<file path="src/rtl/cpu_int_pkg.sv">
// cpu_int_pkg
//   Shared definitions for the CPU interrupt path. The interrupt controller and
//   the CPU control unit both use them.
//   - FSM state encoding of int_controller (IDLE / REQ / SERVICE)
//   - width of the interrupt id
//   - default vector base and stride used by the CPU control unit
//   - vec_addr(): base + id * stride, wrapped to the 10-bit address space
package cpu_int_pkg;

   localparam int INT_ID_W = 3;
   localparam int VEC_W    = 10;

   typedef logic [1:0] int_state_t;

   localparam logic [1:0] ST_IDLE    = 2'd0;
   localparam logic [1:0] ST_REQ     = 2'd1;
   localparam logic [1:0] ST_SERVICE = 2'd2;

   localparam logic [VEC_W-1:0] VEC_BASE_DEF   = 10'h3C0;
   localparam logic [VEC_W-1:0] VEC_STRIDE_DEF = 10'd16;

   // The arithmetic is done at VEC_W bits, so any overflow wraps modulo 2^10.
   function automatic logic [VEC_W-1:0] vec_addr(input logic [VEC_W-1:0]    base,
                                                 input logic [VEC_W-1:0]    stride,
                                                 input logic [INT_ID_W-1:0] id);
      logic [VEC_W-1:0] id_ext;
      id_ext = {{(VEC_W-INT_ID_W){1'b0}}, id};
      return base + id_ext * stride;
   endfunction

endpackage

</file>
<file path="src/rtl/int_edge_latch.sv">
// int_edge_latch
//   Edge detector and request latch for one interrupt source.
//   Ports:
//     clk, reset  system clock, synchronous active-high reset
//     irq_i       request line, synchronous to clk; a rising edge is a request
//     clr_i       clear pending (the controller has taken this source)
//     pend_o      request latched and not yet taken
//     ovf_o       sticky: an edge arrived while this source was already pending
module int_edge_latch (
   input  logic clk,
   input  logic reset,
   input  logic irq_i,
   input  logic clr_i,
   output logic pend_o,
   output logic ovf_o
);

   logic prev_q, prev_d;
   logic pend_q, pend_d;
   logic ovf_q,  ovf_d;
   logic edge_w;

   assign edge_w = irq_i & ~prev_q;

   always_comb begin
      prev_d = irq_i;
      // A new edge beats a clear in the same cycle, so a request is never lost.
      pend_d = edge_w | (pend_q & ~clr_i);
      // An edge in the clear cycle re-arms the source and is not an overflow.
      ovf_d  = ovf_q | (edge_w & pend_q & ~clr_i);
   end

   always_ff @(posedge clk) begin
      if (reset) begin
         prev_q <= 1'b0;
         pend_q <= 1'b0;
         ovf_q  <= 1'b0;
      end else begin
         prev_q <= prev_d;
         pend_q <= pend_d;
         ovf_q  <= ovf_d;
      end
   end

   assign pend_o = pend_q;
   assign ovf_o  = ovf_q;

endmodule

</file>
<file path="src/rtl/int_controller.sv">
// int_controller
//   Interrupt requester for the monocycle CPU. It latches rising-edge requests
//   from N_SRC sources and picks a winner by fixed priority (source 0 is the
//   highest). The winner's jump vector is offered through a req/ack/ret
//   handshake. The CPU pushes and pops the PC itself.
//
//   Handshake: int_req stays high in REQ. int_id and int_vec are frozen while
//   it is high. The first cycle with int_ack=1 takes the request, and the block
//   moves to SERVICE (int_act=1). It stays there until int_ret=1. If int_en
//   drops before an ack, the offer is withdrawn and the request stays pending.
//   An ack in that same cycle still takes the request. int_ack outside REQ and
//   int_ret outside SERVICE have no effect.
//
//   Ports:
//     clk, reset  system clock, synchronous active-high reset
//     irq_src     peripheral request lines (rising edge = request)
//     int_en      CPU global interrupt enable
//     mask_we     mask write strobe; mask_wd is the new mask (1 = enabled)
//     int_ack     CPU took the vector
//     int_ret     CPU executed return-from-interrupt
//     int_req     request to the CPU
//     int_vec     jump address; valid while int_req=1
//     int_id      source being offered or serviced
//     int_act     a service routine is running
//     ovf         sticky per-source overflow flags
//     dbg_state   current FSM state (cpu_int_pkg encoding)
module int_controller
   import cpu_int_pkg::*;
#(
   parameter int                 N_SRC      = 4,
   parameter logic [VEC_W-1:0]   VEC_BASE   = VEC_BASE_DEF,
   parameter logic [VEC_W-1:0]   VEC_STRIDE = VEC_STRIDE_DEF,
   parameter logic [N_SRC-1:0]   MASK_RST   = {N_SRC{1'b1}}
) (
   input  logic                clk,
   input  logic                reset,
   input  logic [N_SRC-1:0]    irq_src,
   input  logic                int_en,
   input  logic                mask_we,
   input  logic [N_SRC-1:0]    mask_wd,
   input  logic                int_ack,
   input  logic                int_ret,
   output logic                int_req,
   output logic [VEC_W-1:0]    int_vec,
   output logic [INT_ID_W-1:0] int_id,
   output logic                int_act,
   output logic [N_SRC-1:0]    ovf,
   output logic [1:0]          dbg_state
);

   logic [N_SRC-1:0]    mask_q, mask_d;
   int_state_t          state_q, state_d;
   logic [INT_ID_W-1:0] id_q, id_d;
   logic [VEC_W-1:0]    vec_q, vec_d;

   logic [N_SRC-1:0]    pend_w;
   logic [N_SRC-1:0]    clr_w;
   logic [N_SRC-1:0]    eligible_w;
   logic [INT_ID_W-1:0] win_id_w;
   logic                take_w;

   // Per-source edge capture
   for (genvar g = 0; g < N_SRC; g++) begin : g_src
      int_edge_latch u_latch (
         .clk    (clk),
         .reset  (reset),
         .irq_i  (irq_src[g]),
         .clr_i  (clr_w[g]),
         .pend_o (pend_w[g]),
         .ovf_o  (ovf[g])
      );
   end

   // Masked sources keep their pending bit. They are only left out of arbitration.
   assign eligible_w = pend_w & mask_q;

   // Priority encoder. The loop runs downward, so the lowest set index wins.
   always_comb begin
      win_id_w = '0;
      for (int i = N_SRC - 1; i >= 0; i--) begin
         if (eligible_w[i]) win_id_w = INT_ID_W'(i);
      end
   end

   always_comb begin
      mask_d = mask_we ? mask_wd : mask_q;
   end

   // FSM
   always_comb begin
      state_d = state_q;
      id_d    = id_q;
      vec_d   = vec_q;
      take_w  = 1'b0;
      case (state_q)
         ST_IDLE: begin
            if (int_en && (|eligible_w)) begin
               state_d = ST_REQ;
               id_d    = win_id_w;
               vec_d   = vec_addr(VEC_BASE, VEC_STRIDE, win_id_w);
            end
         end
         ST_REQ: begin
            // The ack is tested first, so it wins over int_en dropping in the same cycle.
            if (int_ack) begin
               state_d = ST_SERVICE;
               take_w  = 1'b1;
            end else if (!int_en) begin
               state_d = ST_IDLE;
            end
         end
         ST_SERVICE: begin
            if (int_ret) state_d = ST_IDLE;
         end
         default: state_d = ST_IDLE;
      endcase
   end

   always_comb begin
      clr_w = '0;
      for (int i = 0; i < N_SRC; i++) begin
         clr_w[i] = take_w && (id_q == INT_ID_W'(i));
      end
   end

   always_ff @(posedge clk) begin
      if (reset) begin
         mask_q  <= MASK_RST;
         state_q <= ST_IDLE;
         id_q    <= '0;
         vec_q   <= VEC_BASE;
      end else begin
         mask_q  <= mask_d;
         state_q <= state_d;
         id_q    <= id_d;
         vec_q   <= vec_d;
      end
   end

   assign int_req   = (state_q == ST_REQ);
   assign int_act   = (state_q == ST_SERVICE);
   assign int_id    = id_q;
   assign int_vec   = vec_q;
   assign dbg_state = state_q;

endmodule

</file>
<file path="config.mk">
export PLATFORM = asap7
export DESIGN_NAME = int_controller
export DESIGN_NICKNAME = d
export VERILOG_FILES = /design/src/rtl/cpu_int_pkg.sv /design/src/rtl/int_edge_latch.sv /design/src/rtl/int_controller.sv
export SDC_FILE = /design/constraint.sdc
export NUM_CORES = 1
export LEC_CHECK = 0
export ABC_AREA = 1
export BUFFER_PORTS_ARGS = -buffer_cell BUFx4_ASAP7_75t_R
export CAP_MARGIN = 20
export CORE_MARGIN = 1
export CORE_UTILIZATION = 55
export CORNER = BC
export DETAILED_ROUTE_END_ITERATION = 8
export PLACE_DENSITY = 0.92
export REMOVE_ABC_BUFFERS = 1
export SETUP_SLACK_MARGIN = 15.0
export SLEW_MARGIN = 20
export SYNTH_ARGS = -nofsm -noshare
export SYNTH_HDL_FRONTEND = slang
export SYNTH_SLANG_ARGS = --single-unit
</file>
<file path="constraint.sdc">
# times in ps, capacitances in fF
create_clock -name clk -period 225 [get_ports clk]
set_input_delay 33.75 -clock clk [delete_from_list [all_inputs] [get_ports clk]]
set_output_delay 33.75 -clock clk [all_outputs]
set_load 0.5 [all_outputs]
</file>
<file path="asap7_excerpts/config.mk">
# From asap7/config.mk (excerpt)
# The design's config.mk overrides what is set with ?=.
export DONT_USE_CELLS          = *x1p*_ASAP7* *xp*_ASAP7*
export DONT_USE_CELLS          += SDF* ICG*
export IO_PLACER_H             ?= M4
export IO_PLACER_V             ?= M5
export PLACE_DENSITY ?= 0.60
export MIN_ROUTING_LAYER       ?= M2
export MIN_CLK_ROUTING_LAYER   ?= M4
export MAX_ROUTING_LAYER       ?= M7
</file>
<file path="asap7_excerpts/tech.lef">
# From asap7/lef/asap7_tech_1x_201209.lef (excerpt)
LAYER M1
  TYPE ROUTING ;
  DIRECTION VERTICAL ;
  PITCH 0.036 ;
  WIDTH 0.018 ;
END M1
LAYER M2
  TYPE ROUTING ;
  DIRECTION HORIZONTAL ;
  WIDTH 0.018 ;
  PITCH 0.045 0.036 ;
END M2
LAYER M3
  TYPE ROUTING ;
  DIRECTION VERTICAL ;
  PITCH 0.036 ;
  WIDTH 0.018 ;
END M3
LAYER M4
  TYPE ROUTING ;
  DIRECTION HORIZONTAL ;
  PITCH 0.048 ;
  WIDTH 0.024 ;
END M4
LAYER M5
  TYPE ROUTING ;
  DIRECTION VERTICAL ;
  PITCH 0.048 ;
  WIDTH 0.024 ;
END M5
LAYER M6
  TYPE ROUTING ;
  DIRECTION HORIZONTAL ;
  PITCH 0.064 ;
  WIDTH 0.032 ;
END M6
LAYER M7
  TYPE ROUTING ;
  DIRECTION VERTICAL ;
  PITCH 0.064 ;
  WIDTH 0.032 ;
  TYPE ROUTING ;
  DIRECTION VERTICAL ;
END M7
# From asap7/lef/asap7sc7p5t_28_R_1x_220121a.lef (excerpt)
SITE asap7sc7p5t
  CLASS CORE ;
  SIZE 0.054 BY 0.270 ;
END asap7sc7p5t
</file>
<file path="asap7_excerpts/setRC.tcl">
# From asap7/setRC.tcl (excerpt)
# kohm/um and fF/um, for estimates until the routed wires are extracted.
set_layer_rc -layer M2 -resistance 4.62311E-02 -capacitance 1.84542E-01
set_layer_rc -layer M3 -resistance 3.63251E-02 -capacitance 1.53955E-01
set_layer_rc -layer M4 -resistance 2.03083E-02 -capacitance 1.89434E-01
set_layer_rc -layer M5 -resistance 1.93005E-02 -capacitance 1.71593E-01
set_layer_rc -layer M6 -resistance 1.18619E-02 -capacitance 1.76146E-01
set_layer_rc -layer M7 -resistance 1.25311E-02 -capacitance 1.47030E-01
set_wire_rc -signal -resistance 3.23151E-02 -capacitance 1.73323E-01
set_wire_rc -clock -resistance 5.13971E-02 -capacitance 1.44549E-01
</file>
<file path="asap7_excerpts/cells.lib">
/* Excerpt of the cell library that the flow read, with its values unchanged. Cells: for some kinds
   of gate, the type with the most instances after synthesis of the first run. It also covers part
   of the worst setup path after synthesis of the first run. Delay tables are given for some arcs of
   that path, cut to the rows and columns near its slews and loads. Further tables are examples,
   with their first few index points only. All files have the units and conditions of the first.
   Other cells, attributes and tables are omitted. */
/* asap7/lib/NLDM/asap7sc7p5t_AO_RVT_FF_nldm_211120.lib.gz */
library (asap7sc7p5t_AO_RVT_FF_nldm_211120) {
  delay_model : table_lookup;
  capacitive_load_unit (1,ff);
  leakage_power_unit : "1pW";
  time_unit : "1ps";
  voltage_unit : "1V";
  nom_temperature : 0;
  nom_voltage : 0.77;
  operating_conditions (PVT_0P77V_0C) {
    process : 1;
    temperature : 0;
    voltage : 0.77;
  }
  lu_table_template (delay_template_7x7_x1) {
    variable_1 : input_net_transition;
    variable_2 : total_output_net_capacitance;
  }
  power_lut_template (power_template_7x7_x1) {
    variable_1 : input_transition_time;
    variable_2 : total_output_net_capacitance;
  }
  cell (AOI21x1_ASAP7_75t_R) {
    area : 0.11664;
    leakage_power () {
      value : 80.7926;
    }
    pin (Y) {
      direction : output;
      function : "(!A1 * !B) + (!A2 * !B)";
      max_capacitance : 23.04;
      timing () {
        related_pin : "A2";
        timing_sense : negative_unate;
        timing_type : combinational;
        cell_rise (delay_template_7x7_x1) {
          index_1 ("20, 40");
          index_2 ("0.72, 1.44, 2.88, 5.76");
          values ( \
            "10.5845, 12.7651, 16.7629, 24.143", \
            "13.1869, 15.8286, 20.4805, 28.7235" \
          );
        }
      }
      internal_power () {
        related_pin : "B";
        when : "(!A1 * !A2)";
        rise_power (power_template_7x7_x1) {
          index_1 ("5, 10");
          index_2 ("0.36, 0.72");
          values ( \
            "0.3248, 0.329582", \
            "0.319334, 0.321987" \
          );
        }
      }
    }
    pin (A1) {
      direction : input;
      capacitance : 1.23979;
    }
    pin (A2) {
      direction : input;
      capacitance : 1.08977;
    }
    pin (B) {
      direction : input;
      capacitance : 1.24162;
    }
  }
}
/* asap7/lib/NLDM/asap7sc7p5t_INVBUF_RVT_FF_nldm_220122.lib.gz */
library (asap7sc7p5t_INVBUF_RVT_FF_nldm_211120) {
  cell (BUFx2_ASAP7_75t_R) {
    area : 0.0729;
    leakage_power () {
      value : 86.9786;
    }
    pin (Y) {
      direction : output;
      function : "A";
      max_capacitance : 92.16;
    }
    pin (A) {
      direction : input;
      capacitance : 0.577042;
    }
  }
}
/* asap7/lib/NLDM/asap7sc7p5t_OA_RVT_FF_nldm_211120.lib.gz */
library (asap7sc7p5t_OA_RVT_FF_nldm_211120) {
  lu_table_template (delay_template_7x7_x1) {
    variable_1 : input_net_transition;
    variable_2 : total_output_net_capacitance;
  }
  cell (OA21x2_ASAP7_75t_R) {
    area : 0.10206;
    pin (Y) {
      direction : output;
      function : "(A1 * B) + (A2 * B)";
      max_capacitance : 92.16;
      timing () {
        related_pin : "A1";
        timing_sense : positive_unate;
        timing_type : combinational;
        cell_rise (delay_template_7x7_x1) {
          index_1 ("10, 20, 40");
          index_2 ("1.44, 2.88");
          values ( \
            "17.2546, 19.8084", \
            "20.0816, 22.6091", \
            "24.225, 26.8158" \
          );
        }
      }
    }
    pin (A1) {
      direction : input;
      capacitance : 0.618357;
    }
    pin (A2) {
      direction : input;
      capacitance : 0.64849;
    }
    pin (B) {
      direction : input;
      capacitance : 0.636321;
    }
  }
}
/* asap7/lib/NLDM/asap7sc7p5t_SIMPLE_RVT_FF_nldm_211120.lib.gz */
library (asap7sc7p5t_SIMPLE_RVT_FF_nldm_250407) {
  lu_table_template (delay_template_7x7) {
    variable_1 : input_net_transition;
    variable_2 : total_output_net_capacitance;
  }
  cell (NOR3x1_ASAP7_75t_R) {
    area : 0.16038;
    pin (Y) {
      direction : output;
      function : "(!A * !B * !C)";
      max_capacitance : 46.08;
      timing () {
        related_pin : "C";
        timing_sense : negative_unate;
        timing_type : combinational;
        cell_fall (delay_template_7x7) {
          index_1 ("40, 80");
          index_2 ("1.44, 2.88, 5.76, 11.52");
          values ( \
            "20.7894, 25.2913, 32.9213, 46.5685", \
            "27.4813, 33.2726, 43.1563, 59.2209" \
          );
        }
      }
    }
    pin (A) {
      direction : input;
      capacitance : 1.43523;
    }
    pin (B) {
      direction : input;
      capacitance : 1.39649;
    }
    pin (C) {
      direction : input;
      capacitance : 1.3572;
    }
  }
}
/* asap7/lib/NLDM/asap7sc7p5t_SEQ_RVT_FF_nldm_220123.lib */
library (asap7sc7p5t_SEQ_RVT_FF_nldm_220123) {
  lu_table_template (delay_template_7x7) {
    variable_1 : input_net_transition;
    variable_2 : total_output_net_capacitance;
  }
  power_lut_template (passive_power_template_7x1) {
    variable_1 : input_transition_time;
  }
  cell (DFFHQNx1_ASAP7_75t_R) {
    area : 0.2916;
    leakage_power () {
      value : 150.698;
    }
    pin (QN) {
      direction : output;
      function : "IQN";
      max_capacitance : 46.08;
      timing () {
        related_pin : "CLK";
        timing_sense : non_unate;
        timing_type : rising_edge;
        cell_rise (delay_template_7x7) {
          index_1 ("5, 10, 20");
          index_2 ("5.76, 11.52");
          values ( \
            "51.6495, 67.6078", \
            "53.2093, 69.1807", \
            "55.7888, 71.7458" \
          );
        }
      }
    }
    pin (CLK) {
      direction : input;
      capacitance : 0.52201;
      internal_power () {
        when : "(!D * !QN)";
        fall_power (passive_power_template_7x1) {
          index_1 ("5, 10, 20");
          values ( \
            "0.729938, 0.724046, 0.718802" \
          );
        }
      }
    }
    pin (D) {
      direction : input;
      capacitance : 0.62135;
    }
    ff (IQN,IQNN) {
      clocked_on : "CLK";
      next_state : "!D";
    }
  }
}
</file>
Word level (Yosys, flattened, before mapping)
Cells that the tools add are included.
{"block": "totals", "regBits": 31, "inputBits": 14, "out_inout_bits": 21, "wordCells": 79}
{"block": "classes", "add_sub_neg": 1, "eq_ne": 8, "n_mux": 11, "n_bitwise": 33, "n_reduce_logical": 10}
{"cell": "$and 1x1->1", "count": 16}
{"cell": "$mux 2", "count": 5}
{"cell": "$add 7x8->9 const A", "count": 1}
{"cell": "$mux 3", "count": 3}
{"cell": "$not 1->1", "count": 8}
{"cell": "$or 1x1->1", "count": 8}
{"cell": "$eq 3x2->1 const B", "count": 2}
{"cell": "$pmux 2 s3", "count": 1}
{"cell": "$logic_and 1x1->1", "count": 5}
{"cell": "$and 4x4->4", "count": 1}
{"cell": "$ne 2x2->1 const B", "count": 2}
{"cell": "$reduce_or 4->1", "count": 1}
{"cell": "$eq 3x1->1 const B", "count": 1}
{"cell": "$logic_not 3->1", "count": 1}
{"cell": "$ne 3x3->1 const B", "count": 1}
{"cell": "$reduce_and 3->1", "count": 1}
{"cell": "$eq 2x1->1 const B", "count": 1}
{"cell": "$eq 2x2->1 const B", "count": 1}
{"cell": "$logic_not 2->1", "count": 1}
{"cell": "$mux 1", "count": 2}
{"cell": "$reduce_and 2->1", "count": 1}

Depth between registers and ports, before layout
Gate-level depths: netlist of the first run.
{"block": "depth", "ltp_word": 6, "depth_mapped": 5, "mapped_depth_nobuf": 5}

Hierarchy
From an unflattened synthesis of the first run, not the netlist that was laid out.
{"block": "hier_totals", "cells_unflattened": 124, "area_unflattened_um2": 15.499}
{"mod": "int_controller", "instances": 1, "cells_per_inst": 76, "area_per_inst_um2": 8.500, "seq_area_each_um2": 2.333}
{"mod": "int_edge_latch", "instances": 4, "cells_per_inst": 12, "area_per_inst_um2": 1.750, "seq_area_each_um2": 0.875}

Worst setup path after synthesis of the first run
OpenSTA, ideal clock, no wires.
{"block": "synth_timing", "kind": "register to register", "from": "register state_q[0], in the netlist dbg_state[0]", "to": "register g_src[2].u_latch.pend_q", "setup_ps": 15.1, "arrival_ps": 119.6, "t_required_ps": 209.9, "path_slack_ps": 90.3, "stages_incl_launch_ff": 4, "path_buffers": 0, "synth_period_minus_slack_ps": 134.7, "cell_sequence": "DFFHQNx1 > NOR3x1 > AOI21x1 > OA21x2"}
{"block": "synth_via", "elab_chain_cells": 6}
{"element": "from (decl)", "line": "int_controller.sv:52", "rtl": "int_state_t state_q, state_d;"}
{"element": "from (signal assigned)", "line": "int_controller.sv:134", "rtl": "state_q <= state_d;"}
{"element": "$eq 2x1->1", "line": "int_controller.sv:95", "rtl": "case (state_q)"}
{"element": "$mux 1", "line": "int_controller.sv:95"}
{"element": "$logic_and 1x1->1", "line": "int_controller.sv:122", "rtl": "clr_w[i] = take_w && (id_q == INT_ID_W'(i));"}
{"element": "$not 1->1", "line": "int_edge_latch.sv:28", "rtl": "pend_d = edge_w | (pend_q & ~clr_i);"}
{"element": "$and 1x1->1", "line": "int_edge_latch.sv:28"}
{"element": "$or 1x1->1", "line": "int_edge_latch.sv:28"}
{"element": "to (signal assigned)", "line": "int_edge_latch.sv:40", "rtl": "pend_q <= pend_d;"}
{"element": "to (decl)", "line": "int_edge_latch.sv:19", "rtl": "logic pend_q, pend_d;"}
No other way between the ends.
A chain may end at the register's enable or synchronous reset.

Worst setup path in the final report of the first run
{"block": "layout_timing", "from": "register state_q[0], in the netlist dbg_state[0]", "to": "output int_req"}
{"block": "layout_via", "elab_chain_cells": 1}
{"element": "$eq 2x1->1", "line": "int_controller.sv:140", "rtl": "assign int_req = (state_q == ST_REQ);"}
{"element": "to (decl)", "line": "int_controller.sv:43", "rtl": "output logic int_req,"}
No other way between the ends.

Use of the excerpt's cells after synthesis of the first run
{"cell": "DFFHQNx1", "count": 20, "total_area_um2": 5.832}
{"cell": "BUFx2", "count": 17, "total_area_um2": 1.239}
{"cell": "AOI21x1", "count": 15, "total_area_um2": 1.750}
{"cell": "OA21x2", "count": 5, "total_area_um2": 0.510}
{"cell": "NOR3x1", "count": 1, "total_area_um2": 0.160}
{"cell": "other types (16)", "count": 59, "total_area_um2": 5.234}
{"cell": "all cells", "count": 117, "total_area_um2": 14.726}

Cell delays on the worst setup path before layout of the first run
OpenSTA, ideal clock, no wires.
{"block": "synth_launch", "kind": "register to register", "launch_clk_at_ps": 0.0}
{"cell": "DFFHQNx1", "pins": "CLK->QN", "edge_in_out": "rise->rise", "input_transition_ps": 0.0, "load_cap_fF": 7.32, "cell_delay_ps": 54.4, "t_out_ps": 54.4}
{"cell": "NOR3x1", "pins": "C->Y", "edge_in_out": "rise->fall", "input_transition_ps": 50.7, "load_cap_fF": 3.90, "cell_delay_ps": 30.4, "t_out_ps": 84.8}
{"cell": "AOI21x1", "pins": "A2->Y", "edge_in_out": "fall->rise", "input_transition_ps": 35.7, "load_cap_fF": 1.69, "cell_delay_ps": 16.0, "t_out_ps": 100.7}
{"cell": "OA21x2", "pins": "A1->Y", "edge_in_out": "rise->rise", "input_transition_ps": 21.2, "load_cap_fF": 0.62, "cell_delay_ps": 18.9, "t_out_ps": 119.6}
{"block": "synth_capture", "arrival_ps": 119.6, "t_required_ps": 209.9, "path_slack_ps": 90.3}

==> results.cfg, run 1 <==
[outcome]
status = completed

[worst_hold_path]
hold_class = in2reg

[synth]
synth-xor-area-share_pct = 0
synth-simple-area-share_pct = 22.9
synth_fa_ha_area_share_pct = 0
synth_comb_area_leader = compound AO/OA/AOI/OAI gates
ys_seq_area_share_pct = 39.6
synth_compound_area_share_pct = 23.3
yosysTopAreaCell = DFFHQNx1
synth_top_area_share_pct = 39.6
yosys_warnings = 1
synth.distinct_cells = 21
ys_ff_latch = 20
mappedNetlistArea_um2 = 14.7
syn_avg_cell_area_um2 = 0.126
syn-instance-count = 117
yosys-top-cells-area = DFFHQNx1 (40%), AOI21x1 (12%), BUFx2 (8.4%)

[detailed_routing]
wl_m4_um = 17
via_count = 908
drtIter0Drc = 18
drtAntennaViolNets = 0
via_per_inst = 5.28
drc = 0
detail_route.first_pass.iterations = 3
m3WireLength_um = 106
wl_per_cell_um = 1.30
drt-m2-wl_um = 82
wl_um = 223

[clocking]
cts_made_buffers = 3
clock-sinks = 20
cts_hold_buf = 0
clk_path_buf_depth = 2
clock_latency_ps = 35
ctsResizeCount = 0
postCtsSetupBuffers = 0
cts_tree = done
cts-htree-levels = 1
clk_pin_slew_ps = 26
root_buffer = BUFx2

[cells_and_area]
antenna_cells = 0
drive_gt1_share_pct = 36.8
fin_cells = 172
area_delta_synth_final_pct = 20.1
nNetsFinal = 151
final_cell_area_um2 = 17.7

[placed_design]
port_buffers = 25
hpwl_um = 196
place_inst = 168
place_area_um2 = 17.4
gp_congestion = 0.476

[die]
fp.dieW_um = 7.17
io_pins = 35
die_h_um = 7.17
die-area_um2 = 51.5
initial_core_util_pct = 59.1
rows = 18
coreArea_um2 = 24.9

[sta]
fin_crit_sh_pct = 78.4
clock_skew_ps = 2.41
slew_viol_final = 0
setup_viol = 0
max_slew.worst_pin.slew_ps = 54.8
slew_headroom_pct = 82.9
hold_violations = 0
rsz0062_at_grt = false
setup_tns_ps = 0
fin_crit_ps = 176
fmax_mhz = 5670

[power]
p_sw_w = 0.0000844
clockPowerShare_pct = 22.9
powerDensity_nw_per_um2 = 15900
ir_drop_mv = 5.37
seq_power_share_pct = 54.8
swShare_pct = 30.0
p_int_w = 0.000197
pwr-share-comb_pct = 22.3
power_leakage_nw = 9.93

[global_routing]
grt_pass1_vias = 959
grt_pass1_wl_um = 396
grt_max_degree = 13
grt_usage_pct = 6.11
overflow = 0

[critical_path]
worstPathRequired_ps = 191
criticalPathCategory = reg2out
end_kind = primary output
crit_arrival_ps = 143
worstPathMaxFanout = 4
ff2ff_setup_slack_ps = 85
worstSetupStartpointType = flop

[flow_run]
cap_violations = 0
[power by group through the flow]
stage	Clock (W)	Sequential [W]	Combinational, W
after floorplan	0	0.000158	0.0000388
after CTS	0.0000650	0.000154	0.0000632
after global placement	0	0.000159	0.0000620
after global routing	0.0000685	0.000155	0.0000662
final	0.0000643	0.000154	0.0000629
after detailed placement	0	0.000160	0.0000630
[cell type report]
type                            count  area, um2
Tap cell                           36       1.05
Sequential cell                    20       5.83
Clock inverter                      1     0.0729
Fill cell                         133       7.25
Multi-Input combinational cell     63       6.79
Inverter                           15      0.773
Tie cell                            9      0.394
Timing Repair Buffer               25       2.55
Clock buffer                        3      0.219
[sequential cells by signal, indices dropped and copies added (netlist names)]
signal                flops
g_src.u_latch.ovf_o       4
g_src.u_latch.pend_o      4
g_src.u_latch.prev_q      4
mask_q                    4
dbg_state                 2
int_vec                   2
[per-stage QoR]
step	util, %	setup slack [ps]	power [W]	hold WS (ps)
floorplan	-	90.3	0.000197	28.5
global placement	69.8	86.3	0.000221	36.2
detailed placement	69.8	83.7	0.000223	36.5
CTS	70.9	47.6	0.000283	13.7
global route	70.9	42.4	0.000290	11.5
finish	70.9	48.6	0.000282	13.8
[logic make-up (layout without fill, tap and decap cells)]
family / after synthesis / after routing
other: 2 / 9
DFF: 20 / 20
buffers and inverters: 32 / 44
and+or+nand+nor: 33 / 33
AOI/OAI and AO/OA: 30 / 30
[layout by cell type (no fill, tap or decap), drive strengths merged]
cell	Yosys	final
TIEHI	1	4
OAI21	6	6
NOR3	1	1
NOR2	11	11
AND3	1	1
OAI22	2	2
NAND2	6	6
TIELO	1	5
DFFHQN	20	20
INV	15	16
NAND3	3	3
OA21	5	5
AO21	2	2
AOI21	15	15
AND2	11	11
BUF	17	28
[critical path: stages, from the launching register on]
cell and delay (ps):
DFFHQNx1 62, NOR2x2 22, BUFx4 24
[routing by layer]
| layer | up-vias | part of all wire (%) | global-route usage [%] |
|---|---|---|---|
| M7 | - | 0 | 0 |
| M5 | 0 | 7.6 | 3.47 |
| M4 | 24 | 7.6 | 1.99 |
| M1 | 381 | - | - |
| M3 | 49 | 48 | 11.9 |
| M2 | 454 | 37 | 12.7 |
| M6 | 0 | 0 | 0 |
[path summary, 6_finish.rpt]
path | startpoint | to | cells past startpoint
setup / recovery | dbg_state[0] | int_req | 2
hold / removal | mask_we | mask_q[2] | 2
setup reg to reg | dbg_state[0] | g_src[1].u_latch.ovf_o | 4
hold reg to reg | g_src[1].u_latch.ovf_o | g_src[1].u_latch.ovf_o | 1
[synth_stat cells]
library cell	count
AND2x2	11
AND3x1	1
AO21x1	2
AOI21x1	15
BUFx2	17
DFFHQNx1	20
INVx1	12
INVx2	1
INVx4	1
INVx5	1
NAND2x1	6
NAND3x1	2
NAND3x2	1
NOR2x1	10
NOR2x2	1
NOR3x1	1
OA21x2	5
OAI21x1	6
OAI22x1	2
TIEHIx1	1
TIELOx1	1
(Power assumes the default switching activity.)
==> run 2, diff against run 1 <==
Settings changed: CORE_UTILIZATION 55 to 46, PLACE_DENSITY 0.92 to 0.83.
Clock period 225 ps to 161 ps, I/O delays scaled along.
==> run 2 against run 1 <==
  * Combinational power up 58%
  * Cell area up 5.8%
  * Count of clock-buffer cells in the layout did not move
  * Sequential power is 39% higher
  * Core utilization shrank 9.3 points
  * Wire length increased by 10%
  * Via count grew 3.4%
  * Clock skew up 0.24 ps
==> results.cfg, run 2 (synthesis gave the netlist of run 1 again) <==
[worst_hold_path]
hold_depth = 2
hold_class = in2reg

[sta]
setup_viol = 0
clock_skew_ps = 2.65
hold_ws_ps = 4.09
max_slew.worst_pin.slew_ps = 49.5
fmax_mhz = 6700
slew_viol_final = 0
fin_crit_sh_pct = 92.7
slew_headroom_pct = 84.5
hold_violations = 0
rsz0062_at_grt = true
fin_crit_ps = 149
setup_tns_ps = 0

[flow_run]
cap_violations = 0

[critical_path]
worstPathMaxFanout = 3
worst-path-stages = 3
end_kind = primary output
worst_path_largest_cell_delay_ps = 57
reg2reg_depth = 6
worstPathCellList = INVx5 -> NOR2x2 -> BUFx6f
crit_arrival_ps = 125
crit_slowest_cell = DFFHQNx2
worstSetupStartpointType = flop
crit_buf_inv = 2
worstPathRequired_ps = 137
criticalPathCategory = reg2out
path_delay_family = flip-flops

[die]
rows = 20
fp.dieW_um = 7.66
io_pins = 35
coreArea_um2 = 30.3
die_h_um = 7.66
die-area_um2 = 58.6
initial_core_util_pct = 48.6

[cells_and_area]
fill_cells = 173
ff_latch_area_um2 = 5.86
fin_cells = 183
layout_commonest_cell = BUFx4
antenna_cells = 0
area_delta_synth_final_pct = 27.0
multiInputGateArea_um2 = 6.98
nNetsFinal = 158
drive_gt1_share_pct = 43.4
final_cell_mix = BUFx4 (23), DFFHQNx1 (18), AOI21x1 (15), INVx1 (11), AND2x2 (11)

[placed_design]
port_buffers = 25
place_inst = 172
gp_congestion = 0.482
hpwl_um = 198

[power]
ir_drop_mv = 9.64
power_leakage_nw = 11.0
powerDensity_nw_per_um2 = 21700
total_power_w = 0.000406

[detailed_routing]
detail_route.first_pass.iterations = 2
wl_per_cell_um = 1.34
via_per_inst = 5.13
drc = 0
drtAntennaViolNets = 0
via_count = 939
drtIter0Drc = 24
wl_um = 246

[global_routing]
m4_usage_pct = 2.54
top_usage_layer = M3
grt_usage_pct = 5.52
grt_max_degree = 13
overflow = 0
m3_usage_pct = 11.7
use_m2_pct = 9.55
grt_pass1_wl_um = 406
grt_pass1_vias = 979

[clocking]
clk_path_buf_depth = 2
root_buffer = BUFx2
cts_tree = done
clock-sinks = 20
clk_pin_slew_ps = 27
clock_latency_ps = 35
cts-htree-levels = 1
cts_hold_buf = 0
cts_made_buffers = 3

[outcome]
status = completed
## run 2: what timing repair did
item / 4_1_cts / 5_1_grt
setup endpoints to repair: 8 / 6
endpoints found under the hold margin: 0 / 0
resized for setup: 2 / 6
pin swaps: 0 / 0
setup buffers: 6 / 1
## run 2: through the flow
step	util, %	setup slack (ps)	area (um2)
5_1_grt	61.7	7.44	18.7
3_5_place_dp	57.7	19.3	17.5
4_1_cts	60.5	6.39	18.4
2_1_floorplan	-	26.3	13.8
3_3_place_gp	57.7	21.9	17.5
6_report	61.7	11.8	18.7
## run 2: routing by layer
metal	vias up	wire length, um
M4	20	25
M7	-	0
M5	0	18
M6	0	0
M1	395	-
M3	53	119
M2	471	83
## run 2: worst reg2reg max path: stages (launching register included)
cell and delay [ps]:
DFFHQNx2 57, BUFx3 20, NAND3x1 18, INVx2 11, OAI21x1 7, NAND2x1 9, AOI21x1 8
## run 2: worst paths after layout
kind | startpoint | endpoint | slack (ps)
min reg2reg | g_src[1].u_latch.ovf_o | g_src[1].u_latch.ovf_o | 37
max reg2reg | dbg_state[0] | int_vec[4] | 22
max | dbg_state[1] | int_req | 12
min | irq_src[1] | g_src[1].u_latch.prev_q | 4
## run 2: layout make-up
class	count	area share (%)
Sequential cell	20	31.3
Timing Repair Buffer	32	17.2
Inverter	15	4.21
Tie cell	9	2.10
Multi-Input combinational cell	63	37.3
Clock inverter	1	0.390
Tap cell	40	6.24
Clock buffer	3	1.17
## run 2: power breakdown
group	leakage, nW	switching (W)	total (W)	internal (W)
clock	0.179	0.0000631	0.0000921	0.0000290
combinational	7.65	0.0000461	0.0000991	0.0000529
sequential	3.22	0.0000142	0.000214	0.000200
total	11.0	0.000123	0.000406	0.000282
